`config.mk`:
```
export PLATFORM = ihp-sg13g2
export DESIGN_NAME = pic_cycle_ctrl
export DESIGN_NICKNAME = d
export VERILOG_FILES = /design/src/rtl/pic_pkg.sv /design/src/rtl/pic_cycle_ctrl_q_phase_gen.sv /design/src/rtl/pic_cycle_ctrl.sv
export SDC_FILE = /design/constraint.sdc
export NUM_CORES = 1
export LEC_CHECK = 0
export BUFFER_PORTS_ARGS = -buffer_cell sg13g2_buf_4
export CORE_AREA = 20 20 83 86
export DETAILED_ROUTE_END_ITERATION = 6
export DIE_AREA = 0 0 103 106
export GPL_ROUTABILITY_DRIVEN = 0
export PLACE_DENSITY = 0.49
export SYNTH_ARGS = -nofsm -noshare
export SYNTH_HDL_FRONTEND = slang
export SYNTH_HIERARCHICAL = 1
export SYNTH_SLANG_ARGS = --single-unit
```
`constraint.sdc`:
```
create_clock -name clk -period 0.8 [get_ports clk]
set_input_delay 0.04 -clock clk [delete_from_list [all_inputs] [get_ports clk]]
set_output_delay 0.04 -clock clk [all_outputs]
set_load 0.02 [all_outputs]
```
`src/rtl/pic_pkg.sv`:
```
// rtl/pic_pkg.sv - shared types and constants for the PIC10F200 cycle controller
package pic_pkg;

  typedef enum logic [1:0] {
    Q1 = 2'd0,
    Q2 = 2'd1,
    Q3 = 2'd2,
    Q4 = 2'd3
  } q_phase_t;

  typedef enum logic [1:0] {
    RUN   = 2'd0,
    FLUSH = 2'd1,
    SLEEP = 2'd2
  } cyc_mode_t;

  typedef enum logic [1:0] {
    NONE = 2'd0,
    W    = 2'd1,
    FILE = 2'd2
  } dest_t;

  localparam logic [4:0] INDF_ADDR = 5'h00;
  localparam logic [4:0] FSR_ADDR  = 5'h04;

endpackage

```
`src/rtl/pic_cycle_ctrl_q_phase_gen.sv`:
```
// rtl/pic_cycle_ctrl_q_phase_gen.sv - Q1..Q4 phase counter with hold
module q_phase_gen
  import pic_pkg::*;
(
  input  logic     clk,
  input  logic     rst,
  input  logic     hold,
  output q_phase_t phase
);

  always_ff @(posedge clk or negedge rst) begin
    if (!rst) begin
      phase <= Q1;
    end else if (!hold) begin
      phase <= q_phase_t'(phase + 2'd1);
    end
  end

endmodule

```
`src/rtl/pic_cycle_ctrl.sv`:
```
// rtl/pic_cycle_ctrl.sv - instruction-cycle mode FSM, INDF resolution and strobe decode (optional PIC_SLEEP_EN)
module pic_cycle_ctrl
  import pic_pkg::*;
#(
  parameter int ADDR_W = 5
) (
  input  logic              clk,
  input  logic              rst,
  input  logic [1:0]        dec_dest,
  input  logic              dec_status_we,
  input  logic              dec_branch,
  input  logic              dec_skip,
  input  logic              skip_take,
  input  logic              dec_sleep,
  input  logic              wake,
  input  logic [ADDR_W-1:0] file_addr,
  input  logic [ADDR_W-1:0] fsr_bus,
  output logic [1:0]        q_phase,
  output logic [ADDR_W-1:0] eff_addr,
  output logic              indf_null,
  output logic              pc_inc,
  output logic              pc_load,
  output logic              ir_load,
  output logic              w_load,
  output logic              file_we,
  output logic              fsr_load,
  output logic              status_load,
  output logic              flush,
  output logic              sleeping
);

  q_phase_t  phase;
  cyc_mode_t mode, mode_nxt;
  logic      is_indf;
  logic      awake;
  logic      run_q4;

  q_phase_gen u_q_phase_gen (
    .clk   (clk),
    .rst   (rst),
    .hold  (mode == SLEEP),
    .phase (phase)
  );

  always_ff @(posedge clk or negedge rst) begin
    if (!rst) begin
      mode <= FLUSH;
    end else begin
      mode <= mode_nxt;
    end
  end

  assign is_indf   = (file_addr == ADDR_W'(INDF_ADDR));
  assign eff_addr  = is_indf ? fsr_bus : file_addr;
  assign indf_null = is_indf && (fsr_bus == '0);

  // rst gates the strobes so nothing leaks out while reset is held
  assign awake  = rst && (mode != SLEEP);
  assign run_q4 = rst && (mode == RUN) && (phase == Q4);

  always_comb begin
    mode_nxt    = mode;
    pc_inc      = 1'b0;
    ir_load     = 1'b0;
    pc_load     = 1'b0;
    w_load      = 1'b0;
    file_we     = 1'b0;
    fsr_load    = 1'b0;
    status_load = 1'b0;

    case (mode)
      RUN: begin
        if (phase == Q4) begin
          if (dec_branch || (dec_skip && skip_take)) begin
            mode_nxt = FLUSH;
          end
`ifdef PIC_SLEEP_EN
          else if (dec_sleep) begin
            mode_nxt = SLEEP;
          end
`endif
        end
      end
      FLUSH: begin
        if (phase == Q4) begin
          mode_nxt = RUN;
        end
      end
`ifdef PIC_SLEEP_EN
      SLEEP: begin
        if (wake) begin
          mode_nxt = FLUSH;
        end
      end
`endif
      default: mode_nxt = FLUSH;
    endcase

    pc_inc  = awake && (phase == Q1);
    ir_load = awake && (phase == Q4);

    if (run_q4) begin
      pc_load     = dec_branch;
      status_load = dec_status_we;
      w_load      = (dec_dest == W);
      if (dec_dest == FILE) begin
        if (eff_addr == ADDR_W'(FSR_ADDR)) begin
          fsr_load = 1'b1;
        end else if (!indf_null) begin
          file_we = 1'b1;
        end
      end
    end
  end

  assign q_phase = phase;
  assign flush   = (mode == FLUSH);

`ifdef PIC_SLEEP_EN
  assign sleeping = (mode == SLEEP);
`else
  logic unused_sleep_inputs;
  assign unused_sleep_inputs = wake ^ dec_sleep;
  assign sleeping = 1'b0;
`endif

endmodule

```
* Word-level counts from Yosys, hierarchy flattened
Index checks and enable logic that the tools add are counted.
** Operators by class
- Reduce and logical (&&, ||, !) cells :: 13
- Muxes and demuxes :: 15
- Add/subtract/negate cells :: 1
- Equality and inequality tests :: 10
** Operators by type and width (count)
- 5-bit logical NOT :: 2
- 1-bit two-way mux :: 10
- 1-bit logical AND :: 7
- 2-bit == test, second input constant :: 3
- 2-bit two-way mux :: 3
- 2-bit by 1-bit != test with 1-bit output, second input constant :: 3
- 5-bit by 3-bit == test with 1-bit output, second input constant :: 1
- 5-bit two-way mux :: 1
- 2-bit by 1-bit == test with 1-bit output, second input constant :: 2
- 2-bit logical NOT :: 2
- 2-bit one-hot mux with 2 select lines :: 1
- 3-bit AND reduction :: 1
- 2-bit by 1-bit adder with 2-bit output, second input constant :: 1
- 2-bit != test, second input constant :: 1
- 1-bit logical OR :: 1
** Word-level totals
- Logic and storage cells :: 41
- Bits in registers :: 4
- Output and inout bits :: 17

* Longest topological paths before layout
Gate-level depths: netlist (run 1).
- Depth in word-level cells :: 6
- Depth in mapped cells :: 4

* By module
Netlist (run 1), hierarchy kept.
** Modules (own cells, without submodules)
- pic_cycle_ctrl :: cells an instance 45, sequential area each 49.0 µm², instances 1, area each 479.0 µm²
- q_phase_gen :: cells an instance 5, sequential area each 98.0 µm², instances 1, area each 136.1 µm²

* Least setup slack after synthesis (run 1)
No wires, ideal clock.
- Kind :: register -> output
- Start point :: register u_q_phase_gen.phase[0]
- End point :: output port w_load
- Path slack :: -0.034 ns
- Cell stages (with the launch flop) :: 4
- Required time :: 0.760 ns
- Buffers on the path :: 0
- Data arrival time :: 0.794 ns
- Cells stage by stage :: dfrbpq_1 > and3_1 > nand2_1 > nor3_1
** Between the ends
- Longest elaborated chain between the ends :: 3
** RTL lines
- start: declaration :: RTL line pic_cycle_ctrl_q_phase_gen.sv:8 : output q_phase_t phase
- start signal: assignment :: RTL line pic_cycle_ctrl_q_phase_gen.sv:15 : phase <= q_phase_t'(phase + 2'd1);
- 2-bit == test :: RTL line pic_cycle_ctrl.sv:59 : assign run_q4 = rst && (mode == RUN) && (phase == Q4);
- 1-bit logical AND :: RTL line pic_cycle_ctrl.sv:59
- 1-bit two-way mux :: RTL line pic_cycle_ctrl.sv:102 : if (run_q4) begin
- end: declaration :: RTL line pic_cycle_ctrl.sv:24 : output logic w_load,
Every way passes these cells.

* Worst setup path after layout (run 1)
- Start point :: register u_q_phase_gen.phase[0]
- End point :: output port file_we
** Between the ends
- Longest elaborated chain between the ends :: 3
** RTL lines
- 2-bit == test :: RTL line pic_cycle_ctrl.sv:59
- 1-bit logical AND :: RTL line pic_cycle_ctrl.sv:59
- 1-bit two-way mux :: RTL line pic_cycle_ctrl.sv:102
- end: declaration :: RTL line pic_cycle_ctrl.sv:25 : output logic file_we,
Every way passes these cells.

==> results.txt, run 1 <==
Ys Warns - 4
post-synthesis simple-gate area fraction - 49.9%
final WL - 2170 um
Synth Register Bits - 3
Psw - 0.355 mW
Unique masters post-synth - 19
largest cells by area after synthesis - dfrbpq_1 (24%), and3_1 (8.3%), nor3_2 (8.0%), a21oi_1 (5.9%), nand2b_1 (5.9%)
DR pass1 iterations - 4
share of layout cells above drive strength 1 - 52.1%
switching share of power - 32.7%
GRT Total Usage - 3.06%
Hold Path Class - in -> async
final net count - 117
Die Footprint - 0.0109 sq mm
top-area cell type share of the netlist area - 23.9%
PwrDens - 865 mW/mm^2
max-cap violations - 0
Syn Area/Cell - 12.3 sq um
area leader, netlist - dfrbpq_1
pins over their fanout limit - 0
CP Data Required Time - 760 ps
Power Internal - 0.729 mW
Via density - 4.80
Worst R2R Path Depth - 5
ys flop type - dfrbpq_1
Hold WS - 96.7 ps
Finished Core Util - 33.2%
Clk pwr share - 11.6%
final worst path period need - 882 ps
Setup crit end kind - output port
first-pass GRT wire length - 3560 um
Hold Vio Cnt, Final - 0
RSZ-0062 raised after global routing - yes
CTS tree - built
post-synthesis instance area - 615 sq um
failing checks - setup timing
CP Launch Type - flop
Rel. slew slack - 94.6%
Final HPWL DP - 1940 um
Cells after Synth - 50
largest family of logic cells by synthesized area - simple AND/OR/NAND/NOR gates
filler instances - 275
Die X - 103 um
Power Total - 1.08 mW
Port-buffer cells - 33
Final Max Slew Viols - 0
multi-input logic area - 445 sq um
Num Clock Sinks - 3
Period Utilization, post-route - 110%
Reg clk slew, reported paths - 30 ps
Tightest Pin Transition - 135 ps
xor and xnor area share after synthesis - 4.72%
Compound-Gate Fraction of Synth Area - 14.7%
fmax - 1.13 GHz
number of global-route vias before repair - 547
number of placed I/O pins - 37
count leader, synth - inv_1
Post-CTS Hold Buffers - 0
# diodes - 0
status - complete, but fails checks
post-synthesis sequential area ratio - 23.9%
Setup TNS Final - -202 ps
initial antenna violation count - 0
Worst Path Max Fanout - 2
layout overhead on the synthesized area - 104%
routed via count - 461
DRC violations left - 0
Max Root-Sink Buffers - 2
post-synthesis mux area share - 0%
Peak VDD IR - 9.26 mV
Root Driver - buf_2
largest net degree at the start of global routing - 7
Final WS setup - -82.2 ps
Placed Instances - 89
Finished Layout Cells - 96
WL/cell - 22.6 um
remaining global-route overflow - 0
Worst Path Arrival - 840 ps
Reg area - 152 sq um
Final Skew - 4.98 ps
Detailed Route Iter0 Violations - 20
post-route ant nets - 0
area of the core - 0.00377 sq mm
H-tree levels - 1
critical path class - reg -> out
Pleak - 163 nW
TritonCTS buffer count - 3
row count - 16
Starting Density - 16.3%
DIE HEIGHT - 106 um
final setup fails - 4
Comb power frac - 57.3%
Clk Latency, worst-skew pair - 140 ps
Tap Count - 0
register share of total power - 31.1%
==> cells in the final DEF (no fill, tap or decap), drive strengths merged <==
cell type / n
buf: 44
inv: 6
a21oi: 6
nor3: 5
nor2b: 4
nor2: 4
nand2b: 4
and3: 4
nand3: 3
and2: 3
tielo: 3
dfrbpq: 3
a21o: 2
xnor2: 2
nor4: 1
and4: 1
nand2: 1
==> registers in the layout (all words and copies together) (netlist names) <==
name and flops:
mode 1, u_q_phase_gen/phase 2
==> through the flow <==
stage	area (sq um)	setup slack, ps
2_1_floorplan	640	43.7
3_3_place_gp	1150	40.0
3_5_place_dp	1150	31.8
4_1_cts	1220	-95.7
5_1_grt	1250	-164
6_report	1250	-82.2
==> worst paths after layout <==
kind,slack (ps),endpoint,start
worst min-delay path,100,mode[0],rst
min in group clk,140,mode[0],dec_branch
worst min register to register,400,mode[0],mode[0]
max in group asynchronous,680,u_q_phase_gen/phase[1],rst
worst max register to register,120,mode[0],u_q_phase_gen/phase[1]
worst max-delay path,-80,file_we,u_q_phase_gen/phase[0]
==> logic make-up (layout without fill, tap and decap cells) <==
group,after synthesis,after routing
simple gates,30,30
compound gates,8,8
buf+inv,6,50
flops,3,3
xor+xnor,2,2
other cells,1,3
==> repair_timing <==
| item | 4_1_cts | 5_1_grt |
|---|---|---|
| pin swaps | 2 | 1 |
| resized for setup | 4 | 6 |
| setup buffers | 2 | 2 |
| endpoints found under the setup margin | 4 | 6 |
==> power by group through the flow <==
stage	combinational, mW	sequential [mW]	clock (mW)
after floorplan	0.167	0.404	0
after global placement	0.525	0.337	0
after detailed placement	0.522	0.341	0
after CTS	0.567	0.331	0.128
after global routing	0.683	0.343	0.141
final	0.621	0.337	0.126
==> cell type report <==
cell class | instances | share of cell area [%]
clock buffer | 3 | 2.17
sequential | 3 | 12.2
inverter | 5 | 2.17
multi-input combinational | 40 | 35.5
clock inverter | 1 | 0.434
tie | 3 | 1.74
timing repair buffer | 41 | 45.9
==> critical path, cell delays in order (launching register included) <==
cell      delay (ps)
dfrbpq_2         180
and4_1           160
and3_1           130
nand2b_1          70
a21oi_2           80
buf_8             90
==> per-layer routing <==
metal | up-vias | GRT usage, % | wire length, um
Metal1 | 260 | - | -
Metal2 | 201 | 7.72 | 1090
Metal3 | 0 | 4.94 | 1090
Metal4 | 0 | 0 | 0
Metal5 | - | 0 | 0
Power figures use the tool's default switching activity.
==> inputs of run 2 (changes only) <==
--- a/config.mk
+++ b/config.mk
@@ -5,12 +5,13 @@
 export SDC_FILE = /design/constraint.sdc
 export NUM_CORES = 1
 export LEC_CHECK = 0
+export ABC_AREA = 1
 export BUFFER_PORTS_ARGS = -buffer_cell sg13g2_buf_4
 export CORE_AREA = 20 20 83 86
 export DETAILED_ROUTE_END_ITERATION = 6
 export DIE_AREA = 0 0 103 106
 export GPL_ROUTABILITY_DRIVEN = 0
-export PLACE_DENSITY = 0.49
+export PLACE_DENSITY = 0.5
 export SYNTH_ARGS = -nofsm -noshare
 export SYNTH_HDL_FRONTEND = slang
 export SYNTH_HIERARCHICAL = 1
==> run 2 against run 1 <==
The run still ends with setup timing unresolved. Sequential power about the same. Sequential share of layout area is 0.13 points lower. Total power is 8.4% lower. Synthesized cell count up 22%. Critical endpoint is now fsr_load. Largest power group unchanged. Highest routed layer unchanged.
==> results.txt, run 2 <==
Hold WS - 82.4 ps
worst-path cell chain - nand2_2, nor3_2, nand3_1, buf_1, nor3_2, buf_4
final net count - 126
Unique masters post-synth - 19
CP top delay family - simple AND/OR/NAND/NOR gates
Regs by FF count - u_q_phase_gen/phase: 2 flops, mode: 1 flops
area of the core - 0.00377 sq mm
remaining global-route overflow - 0
DR pass1 iterations - 3
wl on Metal2 - 1160 um
post-route ant nets - 0
Rel. slew slack - 93.5%
Via density - 4.50
critical path class - reg -> out
row count - 16
routed wl Metal4 - 0 um
WL/cell - 20.5 um
share of layout cells above drive strength 1 - 54.3%
Finished Core Util - 33.2%
DRC violations left - 0
number of global-route vias before repair - 537
Final Skew - 3.86 ps
Setup crit end kind - output port
Clk Latency, worst-skew pair - 140 ps
first-pass GRT wire length - 3390 um
routed via count - 473
fmax - 1.07 GHz
GRT Total Usage - 2.95%
final worst path period need - 936 ps
Num Clock Sinks - 3
PwrDens - 793 mW/mm^2
Worst Path Arrival - 900 ps
layout overhead on the synthesized area - 88.5%
Final WS setup - -136 ps
count leader, synth - inv_1
Final HPWL DP - 1960 um
status - complete, but fails checks
max-cap violations - 0
largest cells by area after synthesis - dfrbpq_1 (22%), inv_1 (12%), nand2_2 (8.2%), nor3_2 (7.4%), nor3_1 (6.8%)
initial antenna violation count - 0
Starting Density - 17.6%
post-synthesis sequential area ratio - 22.1%
most frequent cells after synthesis - inv_1 (15), nand2_2 (5), nor2_1 (5), nor3_1 (5)
max reg flops - 2
TritonCTS buffer count - 3
H-tree levels - 1
Port-buffer cells - 33
Slowest-stage cell, CP - dfrbpq_2
failing checks - setup timing
top-area cell type share of the netlist area - 22.1%
Worst Path Max Fanout - 2
Max Root-Sink Buffers - 2
Syn Area/Cell - 10.9 sq um
Reg clk slew, reported paths - 30 ps
most frequent CP cell - nor3_2
RSZ-0062 raised after global routing - yes
largest net degree at the start of global routing - 6
pins over their fanout limit - 0
final setup fails - 5
Pleak - 164 nW
CP Data Required Time - 760 ps
number of placed I/O pins - 37
Reg area - 151 sq um
ys flop type - dfrbpq_1
Ys Warns - 4
area leader, netlist - dfrbpq_1
CP Launch Type - flop
final WL - 2150 um
Hold Vio Cnt, Final - 0
Hold Path Class - in -> async
Synth Register Bits - 3
# diodes - 0
Detailed Route Iter0 Violations - 7
multi-input logic area - 414 sq um
Die X - 103 um
Die Footprint - 0.0109 sq mm
Cells after Synth - 61
filler instances - 272
Final Max Slew Viols - 0
Tightest Pin Transition - 162 ps
WL Metal3 - 992 um
post-synthesis instance area - 664 sq um
most flop-heavy register - u_q_phase_gen/phase
Root Driver - buf_2
DIE HEIGHT - 106 um
Peak VDD IR - 7.45 mV
CTS tree - built
commonest non-fill, non-tap cell in the layout - buf_4
Tap Count - 0
most frequent cells in the layout - buf_4 (32), inv_1 (15), buf_1 (6)
Period Utilization, post-route - 117%
CP Buf/Inv Count - 2
CP max stage delay - 190 ps
-- run 2: changes by cell type after synthesis, sizes merged, moves of 4 or more --
cell	change
nand2	+7
and3	-4
inv	+12
nand2b	-4
nor2	+5
a21oi	-4
-- run 2: logic make-up (layout without fill, tap and decap cells) --
family / after synthesis / in the layout / share of synthesized area, %
AO/OA/AOI/OAI: 2 / 2 / 2.73
XOR/XNOR: 1 / 1 / 2.19
buffers and inverters: 18 / 60 / 16.1
flip-flops: 3 / 3 / 22.1
other: 1 / 3 / 1.09
AND/OR/NAND/NOR: 36 / 36 / 55.7
-- run 2: worst paths after layout --
check                      cells past startpoint                   start  slack (ps)                     end
max                                            6  u_q_phase_gen/phase[1]        -140                fsr_load
max in group asynchronous                      1                     rst         690                 mode[0]
max reg2reg                                    4  u_q_phase_gen/phase[1]         180                 mode[0]
min                                            1                     rst          80  u_q_phase_gen/phase[0]
min reg2reg                                    3                 mode[0]         390                 mode[0]
min in group clk                               4              dec_branch         140                 mode[0]
-- run 2: metal layers --
metal   part of all wire [%]  vias up  global-route usage, %
Metal1                     -      268                      -
Metal2                    54      205                   7.68
Metal3                    46        0                   4.58
Metal4                     0        0                      0
Metal5                     0        -                      0
-- run 2: cell type report --
type,count,share of cell area (%)
repair buffers,39,42.5
multi-input cells,39,33.0
flip-flops and latches,3,12.0
inverters,17,8.12
clock buffers,3,2.17
tie cells,3,1.74
clock inverters,1,0.435
-- run 2: power breakdown --
part / internal [mW] / switching (mW)
registers: 0.311 / 0.0228
clock network: 0.0769 / 0.0550
logic: 0.263 / 0.263
total: 0.652 / 0.341
-- run 2: what timing repair did --
action,CTS,global route
hold buffers,0,0
pin swaps,1,1
endpoints found under the setup margin,4,7
gates resized for setup,3,0
setup buffers,2,1
-- run 2: stage by stage --
stage / area (sq um) / setup WS, ps / setup TNS [ps] / power [mW] / cells
2_1_floorplan: 686 / 24.9 / 0 / 0.583 / 63
3_3_place_gp: 1190 / 20.5 / 0 / 0.857 / 100
3_5_place_dp: 1190 / 2.32 / 0 / 0.860 / 100
4_1_cts: 1260 / -155 / -414 / 1.01 / 106
5_1_grt: 1250 / -250 / -906 / 1.06 / 105
6_report: 1250 / -136 / -381 / 0.993 / 105
